===== src/rtl/larng_pkg.sv =====
// Shared types and constants for the latch-based entropy sampler.
package larng_pkg;

  localparam int WORD_W   = 32;
  localparam int BITCNT_W = 5;

  typedef enum logic [2:0] {
    IDLE   = 3'd0,
    SETTLE = 3'd1,
    SAMPLE = 3'd2,
    PUSH   = 3'd3,
    FAIL   = 3'd4
  } state_t;

endpackage


===== src/rtl/larng_sample_ctrl_if.sv =====
// Word readout stream: master presents buffered words, slave pops them.
interface larng_sample_ctrl_if;

  logic [larng_pkg::WORD_W-1:0] out_data;
  logic                         out_valid;
  logic                         out_ready;

  modport master (output out_data, output out_valid, input out_ready);
  modport slave  (input out_data, input out_valid, output out_ready);

endinterface


===== src/rtl/larng_word_fifo.sv =====
// DEPTH x WORD_W first-word-fall-through buffer for packed entropy words.
module larng_word_fifo
  import larng_pkg::*;
#(
  parameter int DEPTH = 4
) (
  input  logic                       clock,
  input  logic                       resetb,
  input  logic                       push,
  input  logic [WORD_W-1:0]          wdata,
  input  logic                       pop,
  output logic [WORD_W-1:0]          rdata,
  output logic                       full,
  output logic                       empty,
  output logic [$clog2(DEPTH):0]     count
);

  localparam int AW = $clog2(DEPTH);
  localparam int CW = AW + 1;

  logic [WORD_W-1:0] mem [DEPTH];
  logic [AW-1:0]     wr_ptr;
  logic [AW-1:0]     rd_ptr;
  logic              do_push;
  logic              do_pop;

  assign full    = (count == CW'(DEPTH));
  assign empty   = (count == '0);
  assign do_push = push && !full;
  assign do_pop  = pop && !empty;
  assign rdata   = mem[rd_ptr];

  // Storage, pointers and occupancy; simultaneous push and pop leave count unchanged.
  always_ff @(posedge clock or negedge resetb) begin
    if (!resetb) begin
      wr_ptr <= '0;
      rd_ptr <= '0;
      count  <= '0;
      for (int unsigned i = 0; i < DEPTH; i++) mem[i] <= '0;
    end else begin
      if (do_push) begin
        mem[wr_ptr] <= wdata;
        wr_ptr      <= wr_ptr + 1'b1;
      end
      if (do_pop) rd_ptr <= rd_ptr + 1'b1;
      case ({do_push, do_pop})
        2'b10:   count <= count + 1'b1;
        2'b01:   count <= count - 1'b1;
        default: count <= count;
      endcase
    end
  end

endmodule


===== src/rtl/larng_sample_ctrl.sv =====
// Sequencer for the latch entropy cell: gate, settle, sample, health-test, pack, buffer.
module larng_sample_ctrl
  import larng_pkg::*;
#(
  parameter int DEPTH    = 4,
  parameter int SETTLE_W = 16,
  parameter int DIV_W    = 8,
  parameter int RCT_W    = 6
) (
  input  logic                clock,
  input  logic                resetb,
  input  logic                cfg_en,
  input  logic [SETTLE_W-1:0] cfg_settle,
  input  logic [DIV_W-1:0]    cfg_div,
  input  logic [RCT_W-1:0]    cfg_rct_cut,
  input  logic                clr_fail,
  input  logic                ent_bit,
  output logic                ent_run,
  larng_sample_ctrl_if.master out_if,
  output logic                health_fail,
  output logic                busy
);

  localparam int CW = $clog2(DEPTH) + 1;

  state_t              state, state_nx;
  logic                sync1, sync2, sample;
  logic [SETTLE_W-1:0] settle_cnt;
  logic [DIV_W-1:0]    div_cnt;
  logic [BITCNT_W-1:0] bit_cnt;
  logic [WORD_W-1:0]   word;
  logic [RCT_W-1:0]    rep_cnt, rep_nx;
  logic                prev_bit, first_smp;
  logic                sample_tick, rct_trip, last_bit;
  logic                fifo_push, fifo_full, fifo_empty, pop_fire, full_after;
  logic [CW-1:0]       fifo_count;

  assign sample           = sync2;
  assign out_if.out_valid = !fifo_empty;

  larng_word_fifo #(.DEPTH(DEPTH)) u_fifo (
    .clock  (clock),
    .resetb (resetb),
    .push   (fifo_push),
    .wdata  (word),
    .pop    (out_if.out_ready),
    .rdata  (out_if.out_data),
    .full   (fifo_full),
    .empty  (fifo_empty),
    .count  (fifo_count)
  );

  // Sample strobe, repetition-count update and trip/fill conditions.
  always_comb begin
    sample_tick = (state == SAMPLE) && (div_cnt == '0);
    if (first_smp)                    rep_nx = RCT_W'(1);
    else if (sample == prev_bit)      rep_nx = (rep_cnt == '1) ? rep_cnt : rep_cnt + 1'b1;
    else                              rep_nx = RCT_W'(1);
    rct_trip   = sample_tick && (cfg_rct_cut != '0) && (rep_nx == cfg_rct_cut);
    last_bit   = sample_tick && (bit_cnt == '1);
    pop_fire   = out_if.out_valid && out_if.out_ready;
    // PUSH is never entered full, so a concurrent pop always keeps it below full.
    full_after = !pop_fire && (fifo_count == CW'(DEPTH - 1));
  end

  // Next state and state-decoded outputs.
  always_comb begin
    state_nx  = state;
    ent_run   = 1'b0;
    busy      = 1'b0;
    fifo_push = 1'b0;
    case (state)
      IDLE: begin
        if (cfg_en && !health_fail && !fifo_full) state_nx = SETTLE;
      end
      SETTLE: begin
        ent_run = 1'b1;
        busy    = 1'b1;
        if (!cfg_en)                 state_nx = IDLE;
        else if (settle_cnt == '0)   state_nx = SAMPLE;
      end
      SAMPLE: begin
        ent_run = 1'b1;
        busy    = 1'b1;
        if (!cfg_en)       state_nx = IDLE;
        else if (rct_trip) state_nx = FAIL;
        else if (last_bit) state_nx = PUSH;
      end
      PUSH: begin
        ent_run   = 1'b1;
        busy      = 1'b1;
        fifo_push = 1'b1;
        if (!cfg_en || full_after) state_nx = IDLE;
        else                       state_nx = SAMPLE;
      end
      FAIL: begin
        if (clr_fail) state_nx = IDLE;
      end
      default: state_nx = IDLE;
    endcase
  end

  // State register and sticky health flag (held exactly while in FAIL).
  always_ff @(posedge clock or negedge resetb) begin
    if (!resetb) begin
      state       <= IDLE;
      health_fail <= 1'b0;
    end else begin
      state       <= state_nx;
      health_fail <= (state_nx == FAIL);
    end
  end

  // Synchronizer, counters, word shifter and repetition tracking.
  always_ff @(posedge clock or negedge resetb) begin
    if (!resetb) begin
      sync1      <= 1'b0;
      sync2      <= 1'b0;
      settle_cnt <= '0;
      div_cnt    <= '0;
      bit_cnt    <= '0;
      word       <= '0;
      rep_cnt    <= '0;
      prev_bit   <= 1'b0;
      first_smp  <= 1'b0;
    end else begin
      sync1 <= ent_bit;
      sync2 <= sync1;
      case (state)
        IDLE: begin
          settle_cnt <= cfg_settle;
          bit_cnt    <= '0;
          word       <= '0;
          first_smp  <= 1'b1;
        end
        SETTLE: begin
          if (settle_cnt != '0) settle_cnt <= settle_cnt - 1'b1;
          div_cnt   <= cfg_div;
          first_smp <= 1'b1;
        end
        SAMPLE: begin
          if (div_cnt == '0) begin
            div_cnt   <= cfg_div;
            word      <= {sample, word[WORD_W-1:1]};
            bit_cnt   <= bit_cnt + 1'b1;
            prev_bit  <= sample;
            rep_cnt   <= rep_nx;
            first_smp <= 1'b0;
          end else begin
            div_cnt <= div_cnt - 1'b1;
          end
        end
        PUSH: begin
          bit_cnt <= '0;
        end
        default: begin
        end
      endcase
    end
  end

endmodule


===== src/flat_wrapper.sv =====
// flat-port wrapper written by rule: the top's interface ports become plain ports
module larng_sample_ctrl_flat import larng_pkg::*;
#(
  parameter int DEPTH    = 4,
  parameter int SETTLE_W = 16,
  parameter int DIV_W    = 8,
  parameter int RCT_W    = 6
)
  (clock, resetb, cfg_en, cfg_settle, cfg_div, cfg_rct_cut, clr_fail, ent_bit, ent_run, health_fail, busy, out_if_out_data, out_if_out_valid, out_if_out_ready);
  larng_sample_ctrl_if out_if_i ();
  input  logic clock;
  input  logic resetb;
  input  logic cfg_en;
  input  logic [SETTLE_W-1:0] cfg_settle;
  input  logic [DIV_W-1:0] cfg_div;
  input  logic [RCT_W-1:0] cfg_rct_cut;
  input  logic clr_fail;
  input  logic ent_bit;
  output logic ent_run;
  output logic health_fail;
  output logic busy;
  output wire logic [$bits(out_if_i.out_data)-1:0] out_if_out_data;
  output wire logic [$bits(out_if_i.out_valid)-1:0] out_if_out_valid;
  input wire logic [$bits(out_if_i.out_ready)-1:0] out_if_out_ready;
  assign out_if_out_data = out_if_i.out_data;
  assign out_if_out_valid = out_if_i.out_valid;
  assign out_if_i.out_ready = out_if_out_ready;
  larng_sample_ctrl #(.DEPTH(DEPTH), .SETTLE_W(SETTLE_W), .DIV_W(DIV_W), .RCT_W(RCT_W)) u_core (.clock(clock), .resetb(resetb), .cfg_en(cfg_en), .cfg_settle(cfg_settle), .cfg_div(cfg_div), .cfg_rct_cut(cfg_rct_cut), .clr_fail(clr_fail), .ent_bit(ent_bit), .ent_run(ent_run), .out_if(out_if_i), .health_fail(health_fail), .busy(busy));
endmodule

===== config.mk =====
export PLATFORM = ihp-sg13g2
export DESIGN_NAME = larng_sample_ctrl_flat
export DESIGN_NICKNAME = d
export VERILOG_FILES = /design/src/rtl/larng_pkg.sv /design/src/rtl/larng_sample_ctrl_if.sv /design/src/rtl/larng_word_fifo.sv /design/src/rtl/larng_sample_ctrl.sv /design/src/flat_wrapper.sv
export SDC_FILE = /design/constraint.sdc
export NUM_CORES = 1
export LEC_CHECK = 0
export ABC_AREA = 1
export BUFFER_PORTS_ARGS = -buffer_cell sg13g2_buf_2
export CAP_MARGIN = 10
export CELL_PAD_IN_SITES_DETAIL_PLACEMENT = 0
export CELL_PAD_IN_SITES_GLOBAL_PLACEMENT = 1
export CORE_MARGIN = 24
export CORE_UTILIZATION = 45
export CTS_BUF_LIST = sg13g2_buf_8
export DETAILED_ROUTE_END_ITERATION = 16
export PLACE_DENSITY = 0.82
export SLEW_MARGIN = 20
export SYNTH_ARGS = -nofsm -noshare
export SYNTH_HDL_FRONTEND = slang
export SYNTH_HIERARCHICAL = 1
export SYNTH_SLANG_ARGS = --single-unit

===== constraint.sdc =====
create_clock -name clock -period 1.5 [get_ports clock]
set_input_delay 0.225 -clock clock [delete_from_list [all_inputs] [get_ports clock]]
set_output_delay 0.225 -clock clock [all_outputs]
set_load 0.01 [all_outputs]

Word-level counts from Yosys, hierarchy flattened. Index checks and enable logic that the tools add are counted.

Multiplexer cells: 31. Equality and inequality tests: 15. $add $sub $neg: 8. Shift operators: 0. Multiply operators: 0. Bitwise gates (word level): 2. Order comparisons: 3. Div/mod/pow operators: 0. Reductions and logical operators: 36.

Operators with widths (count): bitwise mux 128 bit (1); two-way mux 32 bit (4); binary-select mux 32 bit (select 2 bit) (1); demux 32 bit (select 2 bit) (1); one-hot mux 32 bit (2 select lines) (1); one-hot mux 16 bit (2 select lines) (1); two-way mux 3 bit (7); two-way mux 6 bit (3); zero test 16 bit (1); two-way mux 16 bit (1); one-hot mux 8 bit (2 select lines) (1); nonzero test 16 bit (1); subtractor 16 x 1 -> 16 bit (second input constant) (1); one-hot mux 3 bit (5 select lines) (1); nonzero test 2 bit (6); logical AND 1 bit (10); one-hot mux 5 bit (2 select lines) (1); AND reduction 2 bit (5); equality test 3 x 2 -> 1 bit (second input constant) (3); equality test 3 bit (second input constant) (3); zero test 8 bit (1); two-way mux 8 bit (1); subtractor 8 x 1 -> 8 bit (second input constant) (1); adder 6 x 1 -> 6 bit (second input constant) (1); other kinds (27) (38).

Bits in read-only memories: 0. Bits in latches: 0. Memories kept: 0. Output and inout bits: 36. Bits in writable memories: 0. Flip-flop bits (word level): 210.

Depth between registers and ports, before layout. Gate-level depths: netlist of the first run.

Depth after elaboration: 10. Mapped depth: 13.

By module. Netlist of the first run, hierarchy kept.

Modules (own cells, without submodules): larng_word_fifo (seq. area each 6613.5 µm², instances 1, area an instance 11752.5 µm², cells each 676); larng_sample_ctrl (seq. area each 3625.2 µm², instances 1, area an instance 6878.3 µm², cells each 466).

Worst setup path after synthesis of the first run. Ideal clock, no wire load.

Path type: flip-flop to flip-flop. Start point: register u_core.settle_cnt[0]. End point: register u_core.settle_cnt[5]. Path slack: -0.080 ns. Setup time: 0.119 ns. Path buffers: 1. Arrival time: 1.461 ns. Stages on the path, launching flop included: 14. Cell sequence: dfrbpq_1 > nor2_2 > nand3_1 > nor3_2 > nand3_1 > nor3_2 > nand3_1 > nor3_2 > nand3_1 > nand2_2 > nand2_2 > buf_4 > nand2_1 > nand2_1.

Word-level cells in the longest chain between the ends: 3. Elaborated cells on any way between the ends: 6.

Ends and longest elaborated chain: start, declared (line larng_sample_ctrl.sv:28) `logic [SETTLE_W-1:0] settle_cnt;`; start signal, assigned (line larng_sample_ctrl.sv:131) `settle_cnt <= cfg_settle;`; start signal, assigned (line larng_sample_ctrl.sv:137) `if (settle_cnt != '0) settle_cnt <= settle_cnt - 1'b1;`; subtractor 16 x 1 -> 16 bit / nonzero test 16 bit (equally long branches) (line larng_sample_ctrl.sv:137); two-way mux 16 bit / != test 2 x 1 -> 1 bit (equally long branches); one-hot mux 16 bit (2 select lines) / AND reduction 2 bit (equally long branches).

Parallel ways exist; a longest one is shown, timed or not. The select of a mux whose other input is x is not followed. A chain may end at the register's enable or synchronous reset.

Final worst setup path of the first run.
Start point: register u_core.settle_cnt[0]. End point: register u_core.settle_cnt[14].

Same word-level chain as after synthesis.

==> impl_metrics.yaml, run 1 <==
floorplan:
  io_pins: 72
  fp.dieH_um: 251
  die-area_um2: 63200
  fp-row-count: 53
  coreArea_um2: 40700
  die_x_um: 251
  initial_core_util_pct: 45.8
  num_tap_cells: 0
drt:
  vias: 8316
  postRouteAntennaNets: 0
  drt_pass1_iterations: 4
  vias_per_cell: 6.02
  wire_per_inst_um: 24.7
  routed_wl_mm: 34.1
  drtIter0Drc: 362
  route.detailed.drc: 0
timing:
  setup_ws_ns: -0.119
  rsz0062_at_grt: "yes"
  final-hold-violation-count: 0
  maxSlewHeadroom_pct: 90.6
  drv_fanout: 0
  worstMarginPinSlew_ns: 0.237
  period_needed_ns: 1.62
  final.period_utilization_pct: 108
  setup_viol: 16
  slew_viol_final: 0
  fin_skew_ns: 0.00994
  finalSetupTns_ns: -1.54
  fmax_mhz: 618
logic_synthesis:
  ys_top_cells_by_count: "nand2_1 (237), dfrbpq_1 (209), o21ai_1 (205)"
  synth_top_area_share_pct: 55.0
  yosysTopAreaCell: "dfrbpq_1"
  synth_warnings: 5
  synthTopCellsByArea: "dfrbpq_1 (55%), o21ai_1 (10%), nand2_1 (9.2%), a21oi_1 (4.6%), inv_1 (3.3%)"
  synth.distinct_cells: 31
  syn_inst: 1142
  avgSynthCellArea_um2: 16.3
  syn_nets: 1178
  synth.most_common_cell: "nand2_1"
  netlist_area_um2: 18600
  synth_top_flop_cell: "dfrbpq_1"
  ys_seq_area_share_pct: 55.0
  ys_ff_latch: 209
global_route:
  antenna_found_initial: 0
  grt_overflow: 0
  grt_use_total_pct: 7.03
  grt_max_degree: 9
  grt_pass1_vias: 8495
  grt_pass1_wl_mm: 53.3
power_and_ir_drop:
  power_frac_comb_pct: 22.7
  power_frac_seq_pct: 56.7
  leakage_nw: 1340
  switchingPower_mw: 3.63
  internal_power_mw: 11.0
  switching_share_pct: 24.8
  p_clk_share_pct: 20.6
  ir_worst_vdd_v: 0.0225
  power_density_nw_per_um2: 704
worst_setup_path:
  cp_max_fo: 8
  end_kind: "register"
  cp.arrival_ns: 1.78
  cp-start-kind: "register"
  critPathKind: "reg -> reg"
  required_ns: 1.66
finish:
  syn_to_final_growth_pct: 11.9
  drive_above_1_share_pct: 18.1
  final_nets: 1416
  layoutNonFillerInstCount: 1381
  fin_area_um2: 20800
  diodes: 0
  finalCoreUtilization_pct: 51.2
place:
  placed_area_um2: 19600
  portBuffers: 71
  place_inst: 1314
  gp_congestion: 0.498
  hpwlAfterDp_mm: 25.3
cts:
  clock-sinks: 209
  clk_pin_slew_ns: 0.04
  cts_hold_buf: 0
  cts_tree: "done"
  cts_made_buffers: 32
  h-tree-depth: 2
  cts_root_buf: "buf_8"
  clock_latency_ns: 0.27
  clockBufferDepth: 3
flow_run:
  drv_cap: 0
run_status:
  outcome: "complete, but fails checks"
  violations: "negative setup slack"
worst_hold_path:
  hp-class: "in -> reg"
-- sequential cells by signal (all words and copies together) (netlist names) --
name	flops
u_core/u_fifo/rd_ptr	2
u_core/u_fifo/mem	128
u_core/sync1	1
u_core/state	2
u_core/prev_bit	1
u_core/u_fifo/count	3
u_core/u_fifo/wr_ptr	2
u_core/health_fail	1
u_core/sample	1
u_core/word	32
u_core/settle_cnt	16
u_core/rep_cnt	6
u_core/first_smp	1
u_core/div_cnt	8
u_core/bit_cnt	5
-- layout by cell type, fill, tap and decap left out, types with 6 or more instances in the layout --
cell and instances:
nand2_1 228, o21ai_1 205, dfrbpq_1 204, buf_1 136
buf_2 111, inv_1 110, a21oi_1 91, nand2_2 51
nand3_1 43, buf_8 40, a22oi_1 35, nor2_1 26
buf_4 19, xnor2_1 12, nand2b_1 10, nor2_2 7
a21oi_2 6
-- through the flow --
step           hold slack (ns)  total power, mW  worst slack (ns)
3_3_place_gp             0.185             11.4          -0.00297
2_1_floorplan            0.184             10.2           -0.0745
6_report                0.0492             14.7            -0.119
5_1_grt                 0.0107             15.3            -0.230
3_5_place_dp             0.188             11.5           -0.0454
4_1_cts                 0.0253             14.6           -0.0292
-- routing by layer --
metal   global-route usage, %  up-vias  routed length, um  part of all wire (%)
Metal1                      -     4425                  -                     -
Metal4                      0        0                526                   1.5
Metal3                   11.5       96              15300                    45
Metal2                   17.2     3795              18300                    54
Metal5                      0        -                  0                     0
-- path summary, 6_finish.rpt --
path | from | slack [ns] | depth (start not counted) | endpoint
max in group asynchronous | resetb | 0.70 | 4 | u_core/u_fifo/mem[97]$_DFFE_PN0P_
setup reg to reg | u_core/settle_cnt[0]$_DFFE_PN0P_ | -0.12 | 13 | u_core/settle_cnt[14]$_DFFE_PN0P_
min in group asynchronous | resetb | 0.38 | 2 | u_core/u_fifo/mem[11]$_DFFE_PN0P_
hold / removal | ent_bit | 0.05 | 1 | u_core/sync1$_DFF_PN0_
hold reg to reg | u_core/sync1$_DFF_PN0_ | 0.20 | 0 | u_core/sample$_DFF_PN0_
setup / recovery | u_core/settle_cnt[0]$_DFFE_PN0P_ | -0.12 | 13 | u_core/settle_cnt[14]$_DFFE_PN0P_
-- cells by family (layout without fill, tap and decap cells) --
| group | Yosys count | count (layout) | share of synthesized area (%) |
|---|---|---|---|
| AOI/OAI and AO/OA | 340 | 340 | 17.0 |
| xor gates and xnor gates | 17 | 17 | 1.32 |
| buffers and inverters | 183 | 422 | 9.37 |
| DFF | 209 | 209 | 55.0 |
| muxes | 2 | 2 | 0.195 |
| and+or+nand+nor | 391 | 391 | 17.1 |
-- critical path, stage by stage, from the launching register on --
cell and delay (ns):
dfrbpq_2 0.18, nor2_2 0.06, nand3_1 0.10, nor3_2 0.12, nand3_1 0.17, nor3_2 0.11, nand3_1 0.13, nor3_2 0.10
nand3_1 0.13, nand2_2 0.10, nand2_2 0.09, buf_4 0.12, nand2_1 0.05, nand2_1 0.04
-- repair_timing --
item	CTS	global route
setup buffers	12	22
resized for setup	23	44
pin swaps	3	19
setup endpoints to repair	40	170
hold endpoints to repair	0	0
-- final cells by class --
cell class,count,area [um2]
fill,2323,19800
sequential,209,10200
multi-input combinational,750,6730
timing repair buffer,273,2430
clock buffer,33,778
inverter,114,630
clock inverter,2,23.6
-- power by group through the flow --
stage,logic (mW),clock network [mW],registers [mW]
after floorplan,1.82,0,8.35
after global placement,3.07,0,8.38
after detailed placement,3.11,0,8.38
after CTS,3.24,3.06,8.31
after global routing,3.71,3.26,8.36
final,3.33,3.02,8.32
No activity file was read; power rests on OpenSTA's default activity.
==> run 2, diff against run 1 <==
--- a/config.mk
+++ b/config.mk
@@ -6,15 +6,17 @@
 export NUM_CORES = 1
 export LEC_CHECK = 0
 export ABC_AREA = 1
-export BUFFER_PORTS_ARGS = -buffer_cell sg13g2_buf_2
+export BUFFER_PORTS_ARGS = -buffer_cell sg13g2_buf_1
 export CAP_MARGIN = 10
 export CELL_PAD_IN_SITES_DETAIL_PLACEMENT = 0
 export CELL_PAD_IN_SITES_GLOBAL_PLACEMENT = 1
+export CORE_ASPECT_RATIO = 1.2
 export CORE_MARGIN = 24
 export CORE_UTILIZATION = 45
 export CTS_BUF_LIST = sg13g2_buf_8
 export DETAILED_ROUTE_END_ITERATION = 16
 export PLACE_DENSITY = 0.82
+export RECOVER_POWER = 50
 export SLEW_MARGIN = 20
 export SYNTH_ARGS = -nofsm -noshare
 export SYNTH_HDL_FRONTEND = slang
==> impl_metrics.yaml, run 2 (same netlist as run 1, synthesis figures left out) <==
timing:
  final.period_utilization_pct: 102
  worstMarginPinSlew_ns: 0.268
  hold_slack_ns: 0.0411
  period_needed_ns: 1.53
  fin_skew_ns: 0.00853
  fmax_mhz: 655
  rsz0062_at_grt: "yes"
  drv_fanout: 0
  finalSetupTns_ns: -0.271
  maxSlewHeadroom_pct: 89.3
  final-hold-violation-count: 0
  setup_ws_ns: -0.0266
  setup_viol: 15
  slew_viol_final: 0
global_route:
  grt_use_total_pct: 7.03
  antenna_found_initial: 0
  grt_pass1_wl_mm: 54.1
  grt_overflow: 0
  grt_max_degree: 9
  grt_pass1_vias: 8535
drt:
  routed_wl_mm: 33.8
  drt_pass1_iterations: 4
  postRouteAntennaNets: 0
  vias_per_cell: 6.05
  vias: 8347
  wire_per_inst_um: 24.5
  drtIter0Drc: 399
  route.detailed.drc: 0
floorplan:
  num_tap_cells: 0
  initial_core_util_pct: 45.9
  die_x_um: 234
  coreArea_um2: 40600
  io_pins: 72
  fp.dieH_um: 271
  die-area_um2: 63300
  fp-row-count: 58
worst_setup_path:
  cp_max_fo: 8
  required_ns: 1.66
  critPathKind: "reg -> reg"
  end_kind: "register"
  cp.arrival_ns: 1.69
  cp-start-kind: "register"
power_and_ir_drop:
  ir_worst_vdd_v: 0.0140
  power_density_nw_per_um2: 705
  leakage_nw: 1330
finish:
  largest_reg_flops: 128
  fin_area_um2: 20700
  syn_to_final_growth_pct: 11.1
  top_register: "u_core/u_fifo/mem"
  final_cell_mix: "nand2_1 (217), buf_1 (213), o21ai_1 (205)"
  final_nets: 1415
  fillers: 2394
  layoutNonFillerInstCount: 1380
  diodes: 0
  drive_above_1_share_pct: 13.0
  layout.cells.most_common: "nand2_1"
  top_regs: "u_core/u_fifo/mem (128), u_core/word (32), u_core/settle_cnt (16)"
cts:
  h-tree-depth: 2
  clockBufferDepth: 3
  cts_made_buffers: 32
  clock-sinks: 209
  cts_tree: "done"
  cts_hold_buf: 0
  clock_latency_ns: 0.27
  clk_pin_slew_ns: 0.03
  cts_root_buf: "buf_8"
flow_run:
  drv_cap: 0
place:
  portBuffers: 71
  place_inst: 1322
  placed_area_um2: 19600
  gp_congestion: 0.508
  hpwlAfterDp_mm: 25.8
run_status:
  violations: "negative setup slack"
  outcome: "complete, but fails checks"
worst_hold_path:
  hp-class: "in -> reg"
run 2: timing repair:
| action | 4_1_cts | 5_1_grt |
|---|---|---|
| pin swaps | 6 | 11 |
| setup endpoints to repair | 50 | 146 |
| resized for setup | 21 | 40 |
| setup buffers | 9 | 14 |
run 2: report_power, final:
group	internal (mW)	switching [mW]
combinational	1.25	1.99
sequential	8.11	0.243
clock	1.63	1.37
run 2: path summary, 6_finish.rpt:
| check | startpoint | to | slack, ns | depth (start not counted) |
|---|---|---|---|---|
| setup / recovery | u_core/settle_cnt[0]$_DFFE_PN0P_ | u_core/settle_cnt[4]$_DFFE_PN0P_ | -0.03 | 13 |
| hold / removal | ent_bit | u_core/sync1$_DFF_PN0_ | 0.04 | 1 |
| setup reg to reg | u_core/settle_cnt[0]$_DFFE_PN0P_ | u_core/settle_cnt[4]$_DFFE_PN0P_ | -0.03 | 13 |
| hold reg to reg | u_core/sync1$_DFF_PN0_ | u_core/sample$_DFF_PN0_ | 0.20 | 0 |
| max in group asynchronous | resetb | u_core/bit_cnt[2]$_DFFE_PN0P_ | 0.50 | 4 |
| min in group asynchronous | resetb | u_core/rep_cnt[3]$_DFFE_PN0P_ | 0.35 | 1 |
run 2: final cells by class:
type	instances	area, um2	area share (%)
Clock inverter	2	23.6	0.114
Timing Repair Buffer	272	2250	10.9
Multi-Input combinational cell	750	6760	32.7
Sequential cell	209	10200	49.5
Inverter	114	630	3.04
Clock buffer	33	778	3.76
run 2: worst max-delay path: stages, from the launching register on:
cell and delay, ns:
dfrbpq_2 0.18, nor2_2 0.07, nand3_1 0.13, nor3_2 0.11, nand3_1 0.12, nor3_2 0.11
nand3_1 0.11, nor3_2 0.10, nand3_1 0.12, nand2_2 0.08, nand2_2 0.09, buf_8 0.11
nand2b_1 0.04, nand2_1 0.04
run 2: per-layer routing:
metal	track usage [%]	routed length, um	vias up
Metal1	-	-	4421
Metal2	17.6	18400	3825
Metal3	11.2	14900	101
Metal4	0	386	0
Metal5	0	0	-
run 2: stage by stage:
stage / utilization (%) / setup slack, ns / total power, mW
5_1_grt: 51.0 / -0.173 / 15.3
2_1_floorplan: - / -0.0745 / 10.2
6_report: 51.0 / -0.0266 / 14.6
3_3_place_gp: 48.3 / -0.0416 / 11.4
3_5_place_dp: 48.3 / -0.0553 / 11.5
4_1_cts: 50.6 / -0.0220 / 14.6
==> run 3, diff against run 2 <==
--- a/config.mk
+++ b/config.mk
@@ -17,6 +17,7 @@
 export DETAILED_ROUTE_END_ITERATION = 16
 export PLACE_DENSITY = 0.82
 export RECOVER_POWER = 50
+export SETUP_SLACK_MARGIN = 0.2
 export SLEW_MARGIN = 20
 export SYNTH_ARGS = -nofsm -noshare
 export SYNTH_HDL_FRONTEND = slang
==> impl_metrics.yaml, run 3 (same netlist as run 1, synthesis figures left out) <==
place:
  placed_area_um2: 19600
  portBuffers: 71
  hpwlAfterDp_mm: 26.0
  gp_congestion: 0.501
global_route:
  metal2_usage_pct: 18.0
  top_usage_layer: "Metal2"
  grt_overflow: 0
  grt_pass1_vias: 8700
  grt_pass1_wl_mm: 55.4
  grt_use_total_pct: 7.20
  grt_max_degree: 9
  antenna_found_initial: 0
  gr-usage-metal3_pct: 11.5
  grtUsagemetal4_pct: 0
worst_setup_path:
  critPathKind: "reg -> reg"
  reg2reg_depth: 13
  required_ns: 1.66
  cp.arrival_ns: 1.72
  cp-start-kind: "register"
  end_kind: "register"
  cp_max_fo: 8
finish:
  final_nets: 1459
  fin_area_um2: 22700
  diodes: 0
  finalCoreUtilization_pct: 55.8
  largest_reg_flops: 128
  syn_to_final_growth_pct: 21.7
  top_register: "u_core/u_fifo/mem"
  final_cell_mix: "o21ai_1 (205), nand2_1 (199), dfrbpq_1 (197)"
  top_regs: "u_core/u_fifo/mem (128), u_core/word (32), u_core/settle_cnt (16)"
  layout.cells.most_common: "o21ai_1"
  drive_above_1_share_pct: 23.7
cts:
  clock-sinks: 209
  cts_tree: "done"
  h-tree-depth: 2
  clock_latency_ns: 0.27
  clk_pin_slew_ns: 0.03
  clockBufferDepth: 3
  cts_made_buffers: 32
  cts_root_buf: "buf_8"
  cts_hold_buf: 0
power_and_ir_drop:
  power_density_nw_per_um2: 724
  leakage_nw: 1270
  ir_worst_vdd_v: 0.0113
floorplan:
  io_pins: 72
  fp.dieH_um: 271
  initial_core_util_pct: 45.9
  num_tap_cells: 0
  coreArea_um2: 40600
  fp-row-count: 58
  die-area_um2: 63300
  die_x_um: 234
drt:
  wire_per_inst_um: 25.8
  drt_pass1_iterations: 4
  postRouteAntennaNets: 0
  vias: 8708
  metal2_length_mm: 20.0
  vias_per_cell: 6.12
  drtIter0Drc: 393
  routed_wl_mm: 36.7
  metal3_length_mm: 15.7
  route.detailed.drc: 0
  wl_metal4_mm: 1.02
timing:
  final.period_utilization_pct: 104
  final-hold-violation-count: 0
  rsz0062_at_grt: "yes"
  hold_slack_ns: 0.0472
  setup_viol: 16
  fin_skew_ns: 0.00911
  drv_fanout: 0
  setup_ws_ns: -0.0656
  slew_viol_final: 0
  worstMarginPinSlew_ns: 0.267
  period_needed_ns: 1.57
  maxSlewHeadroom_pct: 89.3
  fmax_mhz: 639
run_status:
  violations: "negative setup slack"
  outcome: "complete, but fails checks"
worst_hold_path:
  hp-class: "in -> reg"
  hold_depth: 1
flow_run:
  drv_cap: 0
==> run 3: area by class of cell <==
type | instances | area, um2
fill | 2210 | 17900
sequential | 209 | 10300
multi-input combinational | 750 | 7100
timing repair buffer | 316 | 3840
clock buffer | 33 | 778
inverter | 114 | 666
clock inverter | 2 | 23.6
==> run 3: where the power goes <==
part	switching (mW)	internal, mW	total (mW)
combinational	2.42	2.59	5.01
clock	1.38	1.64	3.02
sequential	0.261	8.12	8.38
total	4.07	12.3	16.4
==> run 3: final timing paths <==
kind | from | to | slack (ns)
worst max-delay path | u_core/settle_cnt[2]$_DFFE_PN0P_ | u_core/settle_cnt[4]$_DFFE_PN0P_ | -0.07
worst min-delay path | ent_bit | u_core/sync1$_DFF_PN0_ | 0.05
worst max register to register | u_core/settle_cnt[2]$_DFFE_PN0P_ | u_core/settle_cnt[4]$_DFFE_PN0P_ | -0.07
worst min register to register | u_core/sync1$_DFF_PN0_ | u_core/sample$_DFF_PN0_ | 0.20
max in group asynchronous | resetb | u_core/word[10]$_DFFE_PN0P_ | 0.23
min in group asynchronous | resetb | u_core/rep_cnt[0]$_DFFE_PN0P_ | 0.28
==> run 3: layer usage <==
| layer | vias up | part of all wire [%] |
|---|---|---|
| Metal2 | 4012 | 54 |
| Metal1 | 4523 | - |
| Metal3 | 171 | 43 |
| Metal5 | - | 0.044 |
| Metal4 | 2 | 2.8 |
==> run 3: per-stage QoR <==
| step | TNS, ns | instances | setup WS (ns) | total power [mW] |
|---|---|---|---|---|
| finish | -0.842 | 1424 | -0.0656 | 16.4 |
| detailed placement | -0.678 | 1319 | -0.0666 | 11.4 |
| global route | -3.27 | 1424 | -0.210 | 17.0 |
| global placement | -0.0150 | 1316 | -0.0150 | 11.3 |
| CTS | -0.301 | 1395 | -0.0280 | 15.2 |
| floorplan | -0.785 | 1142 | -0.0745 | 10.2 |
==> run 3: what timing repair did <==
item | 4_1_cts | 5_1_grt
resized for setup | 168 | 165
endpoints found under the hold margin | 0 | 0
endpoints found under the setup margin | 212 | 212
pin swaps | 38 | 50
setup buffers | 41 | 29
==> run 3: worst max-delay path, cell delays in order, from the launching register on <==
cell and delay (ns):
dfrbpq_1 0.18, inv_1 0.07, nand3_1 0.14, nor3_2 0.11
nand3_1 0.14, nor3_2 0.10, nand3_1 0.12, nor3_2 0.10
nand3_1 0.12, nand2_2 0.08, nand2_2 0.10, buf_8 0.12
nand2b_1 0.04, nand2_1 0.04
